$ cat src/rtl/load_store_unit_pkg.sv
// ============================================================================
// Module      : load_store_unit_pkg
// Description : Shared types and funct3 encodings for the load/store unit.
// Revision    : 1.0 - initial release
// ============================================================================
`default_nettype none

package load_store_unit_pkg;

    typedef enum logic [1:0] {
        IDLE = 2'd0,
        REQ  = 2'd1,
        WAIT = 2'd2,
        RESP = 2'd3
    } lsu_state_t;

    typedef enum logic [1:0] {
        NONE       = 2'd0,
        MISALIGNED = 2'd1,
        ACCESS     = 2'd2,
        ILLEGAL    = 2'd3
    } lsu_fault_t;

    localparam logic [2:0] LSU_B  = 3'd0;
    localparam logic [2:0] LSU_H  = 3'd1;
    localparam logic [2:0] LSU_W  = 3'd2;
    localparam logic [2:0] LSU_D  = 3'd3;
    localparam logic [2:0] LSU_BU = 3'd4;
    localparam logic [2:0] LSU_HU = 3'd5;
    localparam logic [2:0] LSU_WU = 3'd6;

endpackage

`default_nettype wire

$ cat src/rtl/load_store_unit_align.sv
// ============================================================================
// Module      : load_store_unit_align
// Description : Combinational lane logic: legality, alignment, strobes,
//               store replication and load extraction/extension.
// Revision    : 1.0 - initial release
// ============================================================================
`default_nettype none

module load_store_unit_align
    import load_store_unit_pkg::*;
#(
    parameter int XLEN = 32
) (
    input  logic                        is_store_i,
    input  logic [2:0]                  funct3_i,
    input  logic [$clog2(XLEN/8)-1:0]   offset_i,
    input  logic [XLEN-1:0]             store_data_i,
    input  logic [XLEN-1:0]             rdata_i,
    output logic                        legal_o,
    output logic                        misaligned_o,
    output logic [XLEN/8-1:0]           wstrb_o,
    output logic [XLEN-1:0]             wdata_o,
    output logic [XLEN-1:0]             load_data_o
);

    localparam int NB = XLEN / 8;

    logic [1:0]      size;
    logic [2:0]      off3;
    logic [2:0]      amask;
    logic [NB-1:0]   smask;
    logic [XLEN-1:0] shifted;

    assign size    = funct3_i[1:0];
    assign off3    = 3'(offset_i);
    assign shifted = rdata_i >> {offset_i, 3'b000};

    always_comb begin
        legal_o = 1'b0;
        case (funct3_i)
            LSU_B, LSU_H, LSU_W: legal_o = 1'b1;
            LSU_D:               legal_o = (XLEN == 64);
            LSU_BU, LSU_HU:      legal_o = !is_store_i;
            LSU_WU:              legal_o = !is_store_i && (XLEN == 64);
            default:             legal_o = 1'b0;
        endcase
    end

    always_comb begin
        amask   = 3'b111;
        smask   = '1;
        wdata_o = store_data_i;
        case (size)
            2'd0: begin
                amask   = 3'b000;
                smask   = NB'(1);
                wdata_o = {NB{store_data_i[7:0]}};
            end
            2'd1: begin
                amask   = 3'b001;
                smask   = NB'(3);
                wdata_o = {(XLEN/16){store_data_i[15:0]}};
            end
            2'd2: begin
                amask   = 3'b011;
                smask   = NB'(15);
                wdata_o = {(XLEN/32){store_data_i[31:0]}};
            end
            default: begin
                amask   = 3'b111;
                smask   = '1;
                wdata_o = store_data_i;
            end
        endcase
    end

    assign misaligned_o = |(off3 & amask);
    assign wstrb_o      = smask << offset_i;

    // Signed casts sign-extend to XLEN; unsigned casts zero-extend.
    always_comb begin
        load_data_o = shifted;
        case (funct3_i)
            LSU_B:   load_data_o = XLEN'($signed(shifted[7:0]));
            LSU_H:   load_data_o = XLEN'($signed(shifted[15:0]));
            LSU_W:   load_data_o = XLEN'($signed(shifted[31:0]));
            LSU_BU:  load_data_o = XLEN'(shifted[7:0]);
            LSU_HU:  load_data_o = XLEN'(shifted[15:0]);
            LSU_WU:  load_data_o = XLEN'(shifted[31:0]);
            default: load_data_o = shifted;
        endcase
    end

endmodule

`default_nettype wire

$ cat src/rtl/load_store_unit.sv
// ============================================================================
// Module      : load_store_unit
// Description : Handshaked single-access load/store unit with fault reporting
//               and bus timeout for the multicycle core.
// Revision    : 1.0 - initial release
// ============================================================================
`default_nettype none

module load_store_unit
    import load_store_unit_pkg::*;
#(
    parameter int XLEN           = 32,
    parameter int TIMEOUT_CYCLES = 16
) (
    input  logic                clk,
    input  logic                reset,
    input  logic                start,
    input  logic                is_store,
    input  logic [2:0]          funct3,
    input  logic [XLEN-1:0]     addr,
    input  logic [XLEN-1:0]     store_data,
    output logic                busy,
    output logic                done,
    output logic                fault,
    output logic [1:0]          fault_cause,
    output logic [XLEN-1:0]     load_data,
    output logic                mem_req_valid,
    input  logic                mem_req_ready,
    output logic                mem_we,
    output logic [XLEN-1:0]     mem_addr,
    output logic [XLEN/8-1:0]   mem_wstrb,
    output logic [XLEN-1:0]     mem_wdata,
    input  logic                mem_rvalid,
    input  logic [XLEN-1:0]     mem_rdata
);

    localparam int NB    = XLEN / 8;
    localparam int OFFW  = $clog2(NB);
    localparam int CNT_W = (TIMEOUT_CYCLES > 1) ? $clog2(TIMEOUT_CYCLES) : 1;
    localparam logic [CNT_W-1:0] CNT_LAST =
        CNT_W'((TIMEOUT_CYCLES > 0) ? TIMEOUT_CYCLES - 1 : 0);

    lsu_state_t        state_q, state_d;
    lsu_fault_t        cause_q, cause_d;
    logic              we_q, we_d;
    logic [2:0]        funct3_q, funct3_d;
    logic [OFFW-1:0]   offset_q, offset_d;
    logic [XLEN-1:0]   load_data_q, load_data_d;
    logic [XLEN-1:0]   mem_addr_q, mem_addr_d;
    logic [NB-1:0]     wstrb_q, wstrb_d;
    logic [XLEN-1:0]   wdata_q, wdata_d;
    logic [CNT_W-1:0]  cnt_q, cnt_d;

    logic              in_idle;
    logic              timeout_hit;
    logic              al_store;
    logic [2:0]        al_funct3;
    logic [OFFW-1:0]   al_offset;
    logic              al_legal;
    logic              al_misaligned;
    logic [NB-1:0]     al_wstrb;
    logic [XLEN-1:0]   al_wdata;
    logic [XLEN-1:0]   al_load;

    // One lane unit: live request fields while idle, latched fields afterwards.
    assign in_idle   = (state_q == IDLE);
    assign al_store  = in_idle ? is_store : we_q;
    assign al_funct3 = in_idle ? funct3 : funct3_q;
    assign al_offset = in_idle ? addr[OFFW-1:0] : offset_q;

    load_store_unit_align #(
        .XLEN (XLEN)
    ) u_align (
        .is_store_i   (al_store),
        .funct3_i     (al_funct3),
        .offset_i     (al_offset),
        .store_data_i (store_data),
        .rdata_i      (mem_rdata),
        .legal_o      (al_legal),
        .misaligned_o (al_misaligned),
        .wstrb_o      (al_wstrb),
        .wdata_o      (al_wdata),
        .load_data_o  (al_load)
    );

    assign timeout_hit = (TIMEOUT_CYCLES != 0) && (cnt_q == CNT_LAST);

    always_ff @(posedge clk) begin
        if (reset) begin
            state_q     <= IDLE;
            cause_q     <= NONE;
            we_q        <= 1'b0;
            funct3_q    <= 3'd0;
            offset_q    <= '0;
            load_data_q <= '0;
            mem_addr_q  <= '0;
            wstrb_q     <= '0;
            wdata_q     <= '0;
            cnt_q       <= '0;
        end else begin
            state_q     <= state_d;
            cause_q     <= cause_d;
            we_q        <= we_d;
            funct3_q    <= funct3_d;
            offset_q    <= offset_d;
            load_data_q <= load_data_d;
            mem_addr_q  <= mem_addr_d;
            wstrb_q     <= wstrb_d;
            wdata_q     <= wdata_d;
            cnt_q       <= cnt_d;
        end
    end

    always_comb begin
        state_d     = state_q;
        cause_d     = cause_q;
        we_d        = we_q;
        funct3_d    = funct3_q;
        offset_d    = offset_q;
        load_data_d = load_data_q;
        mem_addr_d  = mem_addr_q;
        wstrb_d     = wstrb_q;
        wdata_d     = wdata_q;
        cnt_d       = cnt_q;
        case (state_q)
            IDLE: begin
                if (start) begin
                    we_d     = is_store;
                    funct3_d = funct3;
                    offset_d = addr[OFFW-1:0];
                    if (!al_legal) begin
                        state_d = RESP;
                        cause_d = ILLEGAL;
                    end else if (al_misaligned) begin
                        state_d = RESP;
                        cause_d = MISALIGNED;
                    end else begin
                        state_d    = REQ;
                        cause_d    = NONE;
                        cnt_d      = '0;
                        mem_addr_d = {addr[XLEN-1:OFFW], {OFFW{1'b0}}};
                        wstrb_d    = al_wstrb;
                        wdata_d    = al_wdata;
                    end
                end
            end
            REQ: begin
                cnt_d = cnt_q + CNT_W'(1);
                if (mem_req_ready && mem_rvalid) begin
                    state_d = RESP;
                    if (!we_q) load_data_d = al_load;
                end else if (timeout_hit) begin
                    state_d = RESP;
                    cause_d = ACCESS;
                end else if (mem_req_ready) begin
                    state_d = WAIT;
                end
            end
            WAIT: begin
                cnt_d = cnt_q + CNT_W'(1);
                if (mem_rvalid) begin
                    state_d = RESP;
                    if (!we_q) load_data_d = al_load;
                end else if (timeout_hit) begin
                    state_d = RESP;
                    cause_d = ACCESS;
                end
            end
            RESP:    state_d = IDLE;
            default: state_d = IDLE;
        endcase
    end

    assign busy          = !in_idle;
    assign done          = (state_q == RESP);
    assign fault         = done && (cause_q != NONE);
    assign fault_cause   = cause_q;
    assign load_data     = load_data_q;
    assign mem_req_valid = (state_q == REQ);
    assign mem_we        = mem_req_valid && we_q;
    assign mem_addr      = mem_addr_q;
    assign mem_wstrb     = wstrb_q;
    assign mem_wdata     = wdata_q;

endmodule

`default_nettype wire

$ cat config.mk
export PLATFORM = ihp-sg13g2
export DESIGN_NAME = load_store_unit
export DESIGN_NICKNAME = d
export VERILOG_FILES = /design/src/rtl/load_store_unit_pkg.sv /design/src/rtl/load_store_unit_align.sv /design/src/rtl/load_store_unit.sv
export SDC_FILE = /design/constraint.sdc
export NUM_CORES = 1
export LEC_CHECK = 0
export BUFFER_PORTS_ARGS = -buffer_cell sg13g2_buf_2
export CAP_MARGIN = 30
export CORE_ASPECT_RATIO = 0.8
export CORE_MARGIN = 24
export CORE_UTILIZATION = 47
export CTS_CLUSTER_SIZE = 7
export DETAILED_ROUTE_END_ITERATION = 12
export PLACE_DENSITY = 0.75
export SKIP_CTS_REPAIR_TIMING = 1
export SLEW_MARGIN = 20
export SYNTH_ARGS = -nofsm -noshare
export SYNTH_HDL_FRONTEND = slang
export SYNTH_SLANG_ARGS = --single-unit
$ cat constraint.sdc
create_clock -name clk -period 3.37 [get_ports clk]
set_input_delay 0.674 -clock clk [delete_from_list [all_inputs] [get_ports clk]]
set_output_delay 0.674 -clock clk [all_outputs]
set_load 0.01 [all_outputs]
==> results.cfg, run 1 <==
[global_route]
first_global_vias = 5820
grt_first_pass_wirelength_um = 41420
pin_count_of_the_biggest_net_entering_global_routing = 17
groute.usage.overall = 0.09130
global_route.overflow_total = 0
initial_antenna_violation_count = 0

[floorplanning]
die_height_um = 185.7
coreArea_um2 = 22730
floorplan.rows = 35
num_tapcells = 0
initial_core_util = 0.4900
dieArea_um2 = 40880
die_w_um = 220.1
io-pin-count = 212

[worst_hold_path]
min_path_type = flip-flop to flip-flop

[routing]
first_pass_iteration_count_of_the_detailed_router = 4
wl_metal2_um = 14540
detail_route.drc_violations = 0
num_vias = 5588
dr_wl_metal4_um = 643
wl_um = 28490
avgRoutedWirePerCell_um = 28.43
route.metal3.wl_um = 13300
ant_nets = 0
dr.first_iter.drc_count = 290
via_per_inst = 5.577

[worst_setup_path]
crit_path_max_fanout = 8
crit_arrival_ps = 2210
worst_ep_required_time_ps = 3550
setup.worst_path.class = input pin to flip-flop
worstSetupEndpointType = flip-flop
timing.critical_path.from_type = input pin

[logic_synthesis]
synth_flop_cell = dfrbpq_1
yosys_register_bits = 112
netlist_instances = 659
ys_types = 38
synth-warning-count = 1
seq_area_frac_synth = 0.4925
netlist_area_um2 = 11140
synth.avg_cell_area_um2 = 16.91

[finish]
final_cell_mix = buf_2, nand2_1, dfrbpq_1, tiehi, a21oi_1
antenna-diode-count = 0
syn2layout_area_growth_pct = 27.75
filler_cell_count = 1208
multi_input_area_um2 = 4699
layout_commonest_cell = buf_2
seqCellArea_um2 = 5487
num-nets-final = 1109
drive_gt1_frac = 0.2305

[place]
buffer_ports.inserted = 209
place_hpwl_um = 23670
routabilityCongestion = 0.5926
pre_cts_ws_ps = 1028

[timing]
timing.slew.headroom = 0.8543
finalWorstSetupSlack_ps = 1336
worst_pin_slew_ps = 365.4
timing.final.crit_share = 0.6035
setup_viol_count_final = 0
pins_over_their_fanout_limit = 1
rsz0062_at_grt = no
finalClockSkew_ps = 3.995
final.setup.tns_ps = 0
timing.final.hold_violations = 0
period_needed_ps = 2034
report.final.slew_viol_count = 0
fmax_mhz = 491.7

[power_and_ir_drop]
power_per_cell_area_nw_per_um2 = 258.2
max-vdd-ir-drop_v = 0.008104
total_leakage_power_nw = 610.2
power_w = 0.003675

[clocking]
clock_tree_from_tritoncts = done
cts_htree_levels = 4
cts_inserted_buffers = 17
clk_latency_ps = 300
buffer_levels_on_the_longest_clock_path = 2
clkTransAtPathRegs_ps = 30
clock_sinks = 112
cts.root.buffer_cell = buf_8

[outcome]
violations = max-fanout violations
outcome = finished, violations left

[run]
cap_violations = 0
[cell families after synthesis]
family	count (synthesis)	synth area share
other	2	0.001303
AO/OA/AOI/OAI	156	0.1392
flip-flops	112	0.4925
XOR/XNOR	2	0.002606
AND/OR/NAND/NOR	268	0.1971
buffers and inverters	77	0.08437
multiplexers	42	0.08290
[cell type report]
type,count,share of cell area
flip-flops and latches,112,0.3855
repair buffers,276,0.1674
multi-input cells,468,0.3302
clock buffers,17,0.05265
tie cells,114,0.05813
inverters,15,0.006119
[cells in the mapped netlist, drive strengths merged (2+ instances only)]
cell	instances	share of area
mux2	34	0.056
mux4	8	0.027
nor2	41	0.027
nor3	24	0.020
a21o	11	0.013
nand4	9	0.0088
and3	10	0.011
dfrbpq	112	0.49
a22oi	20	0.019
a21oi	85	0.070
nand2	136	0.089
a221oi	9	0.012
buf	61	0.075
nand3	24	0.020
nand2b	3	0.0024
and2	5	0.0041
o21ai	31	0.025
nor2b	8	0.0065
nand3b	2	0.0023
and4	2	0.0026
inv	15	0.0078
[layer usage]
metal,GRT usage,share of wire,up-vias
Metal1,-,-,2949
Metal4,0.001752,0.023,0
Metal2,0.2194,0.51,2553
Metal5,0,0,-
Metal3,0.1517,0.47,86
[state kept, by name, indices dropped and copies added, names as in the netlist, 2 cells and up]
name and flops:
mem_wdata 32, state_q 2, cnt_q 4, mem_addr 30
offset_q 2, fault_cause 2, load_data 32, mem_wstrb 4
funct3_q 3
[critical path: stages]
cell and delay, ps:
buf_2 60, buf_1 130, nor4_1 240, a21oi_1 180, a21oi_2 220, buf_1 160
buf_1 160, buf_1 200, and3_1 160, nor3_1 30
[worst paths after layout]
check | start | endpoint | slack, ps | depth (start not counted)
min | load_data[7] | load_data[7] | 290 | 2
min reg2reg | load_data[7] | load_data[7] | 290 | 2
max | funct3[1] | mem_wdata[31] | 1340 | 10
max reg2reg | state_q[0] | mem_wdata[1] | 1390 | 9
[stage by stage]
stage / cells / util / cell area, um2 / hold WS [ps]
final: 1002 / 0.6260 / 14230 / 294.8
after global routing: 1002 / 0.6260 / 14230 / 308.2
after CTS: 1002 / 0.6260 / 14230 / 296.0
after detailed placement: 985 / 0.5931 / 13480 / 288.5
after global placement: 985 / 0.5931 / 13480 / 283.7
after floorplan: 771 / - / 11950 / 281.5
[power breakdown]
group          internal, W  total (W)  switching, W
logic             0.000268   0.000614      0.000346
clock network     0.000710    0.00109      0.000375
registers          0.00194    0.00198     0.0000394
Note: power is estimated with default switching activity, not from simulation.
==> run 2, diff against run 1 <==
Clock period 3.37 ns to 1.9 ns, I/O delays scaled along.
==> run 2 against run 1 <==
The flow still finishes with violations (max-fanout violations); total power increased by 78%; core utilization up 0.38 points; register-to-register slack worse by 1200 ps; wire length up 1.2%; count of clock-buffer cells in the layout stayed put.
==> results.cfg, run 2 (same netlist as run 1, synthesis figures left out) <==
[outcome]
outcome = finished, violations left
violations = max-fanout violations

[floorplanning]
die_height_um = 185.7
io-pin-count = 212
initial_core_util = 0.4900
num_tapcells = 0
floorplan.rows = 35
die_w_um = 220.1
coreArea_um2 = 22730
dieArea_um2 = 40880

[worst_setup_path]
r2r_cells = 7
worst_ep_required_time_ps = 2060
rrSetupSlack_ps = 160
slowest_stage = o21ai_1
timing.critical_path.from_type = flip-flop
largest_stage_delay_on_the_critical_path_ps = 370
crit_arrival_ps = 1900
crit-reg2reg-launch = state_q[1]
crit_path_max_fanout = 8
path_cells = nor2_2, mux2_1, o21ai_1, buf_4, buf_1, nand2_1, a21oi_1
worstSetupEndpointType = flip-flop
regToRegEndpoint = mem_addr[7]
setup.worst_path.class = flip-flop to flip-flop

[routing]
via_per_inst = 5.582
wl_metal2_um = 14700
ant_nets = 0
route.metal3.wl_um = 13310
first_pass_iteration_count_of_the_detailed_router = 4
avgRoutedWirePerCell_um = 28.48
detail_route.drc_violations = 0
num_vias = 5649
dr_wl_metal4_um = 799
dr.first_iter.drc_count = 287
wl_um = 28820

[worst_hold_path]
hp-start = addr[14]
timing.hold.worst_endpoint = mem_addr[14]
min_path_type = input pin to flip-flop
timing.hold.worst_path_depth = 3

[timing]
setup_viol_count_final = 0
finalClockSkew_ps = 4.796
worst_pin_slew_ps = 452.7
timing.slew.headroom = 0.8194
fmax_mhz = 575.8
timing.final.hold_violations = 0
period_needed_ps = 1737
final.setup.tns_ps = 0
pins_over_their_fanout_limit = 1
timing.final.crit_share = 0.9141
report.final.slew_viol_count = 0
rsz0062_at_grt = no

[clocking]
cts_inserted_buffers = 17
clkTransAtPathRegs_ps = 30
cts.root.buffer_cell = buf_8
clock_sinks = 112
clk_latency_ps = 300
buffer_levels_on_the_longest_clock_path = 2
cts_htree_levels = 4
clock_tree_from_tritoncts = done

[finish]
drive_gt1_frac = 0.2332
fin_cells = 1012
layout_commonest_cell = buf_2
num-nets-final = 1119
final_cell_mix = buf_2, nand2_1, dfrbpq_1, tiehi, a21oi_1
syn2layout_area_growth_pct = 28.53
antenna-diode-count = 0

[power_and_ir_drop]
max-vdd-ir-drop_v = 0.007244
power_per_cell_area_nw_per_um2 = 455.7
total_leakage_power_nw = 604.6

[place]
routabilityCongestion = 0.5971
place_hpwl_um = 24180
dp.cells = 995
buffer_ports.inserted = 209

[global_route]
initial_antenna_violation_count = 0
global_route.overflow_total = 0
groute.usage.overall = 0.09226
pin_count_of_the_biggest_net_entering_global_routing = 17
first_global_vias = 5974
grt_first_pass_wirelength_um = 42350

[run]
cap_violations = 0
==> run 2: through the flow <==
stage	utilization	hold WS [ps]	total power [W]	area, um2	setup WS (ps)
floorplan	-	281.5	0.004290	11950	544.2
CTS	0.6298	233.3	0.006551	14320	165.5
global route	0.6298	238.6	0.006752	14320	66.77
global placement	0.5969	283.9	0.004607	13570	237.1
detailed placement	0.5969	289.7	0.004627	13570	124.2
finish	0.6298	254.0	0.006526	14320	163.3
==> run 2: per-layer routing <==
| layer | part of all wire | GRT usage |
|---|---|---|
| Metal5 | 0.00024 | 0 |
| Metal4 | 0.028 | 0.003285 |
| Metal3 | 0.46 | 0.1542 |
| Metal2 | 0.51 | 0.2190 |
==> run 2: critical path, delay by kind of cell (launching register included) <==
kind / cells / cell delay (ps)
AOI/OAI and AO/OA: 2 / 450
buffers and inverters: 2 / 420
DFF: 1 / 230
muxes: 1 / 220
and+or+nand+nor: 2 / 280
==> run 2: where the power goes <==
part / internal, W / switching (W) / total [W]
registers: 0.00343 / 0.0000740 / 0.00351
clock network: 0.00126 / 0.000660 / 0.00192
logic: 0.000484 / 0.000613 / 0.00110
==> run 2: how the worst max path moves through the flow <==
stage / cells after the start / to / from
after floorplan: 10 / mem_wdata[17] / funct3[1]
after global placement: 8 / mem_addr[7] / funct3[0]
after detailed placement: 8 / mem_addr[7] / funct3[0]
after CTS: 7 / mem_addr[7] / state_q[1]
after global routing: 7 / mem_addr[18] / state_q[1]
final: 7 / mem_addr[7] / state_q[1]
==> run 2: final cells by class <==
type / count / area [um2]
Clock buffer: 17 / 749.3
Fill cell: 1200 / 8415
Inverter: 15 / 87.09
Multi-Input combinational cell: 468 / 4699
Sequential cell: 112 / 5487
Tie cell: 114 / 827.4
Timing Repair Buffer: 286 / 2469
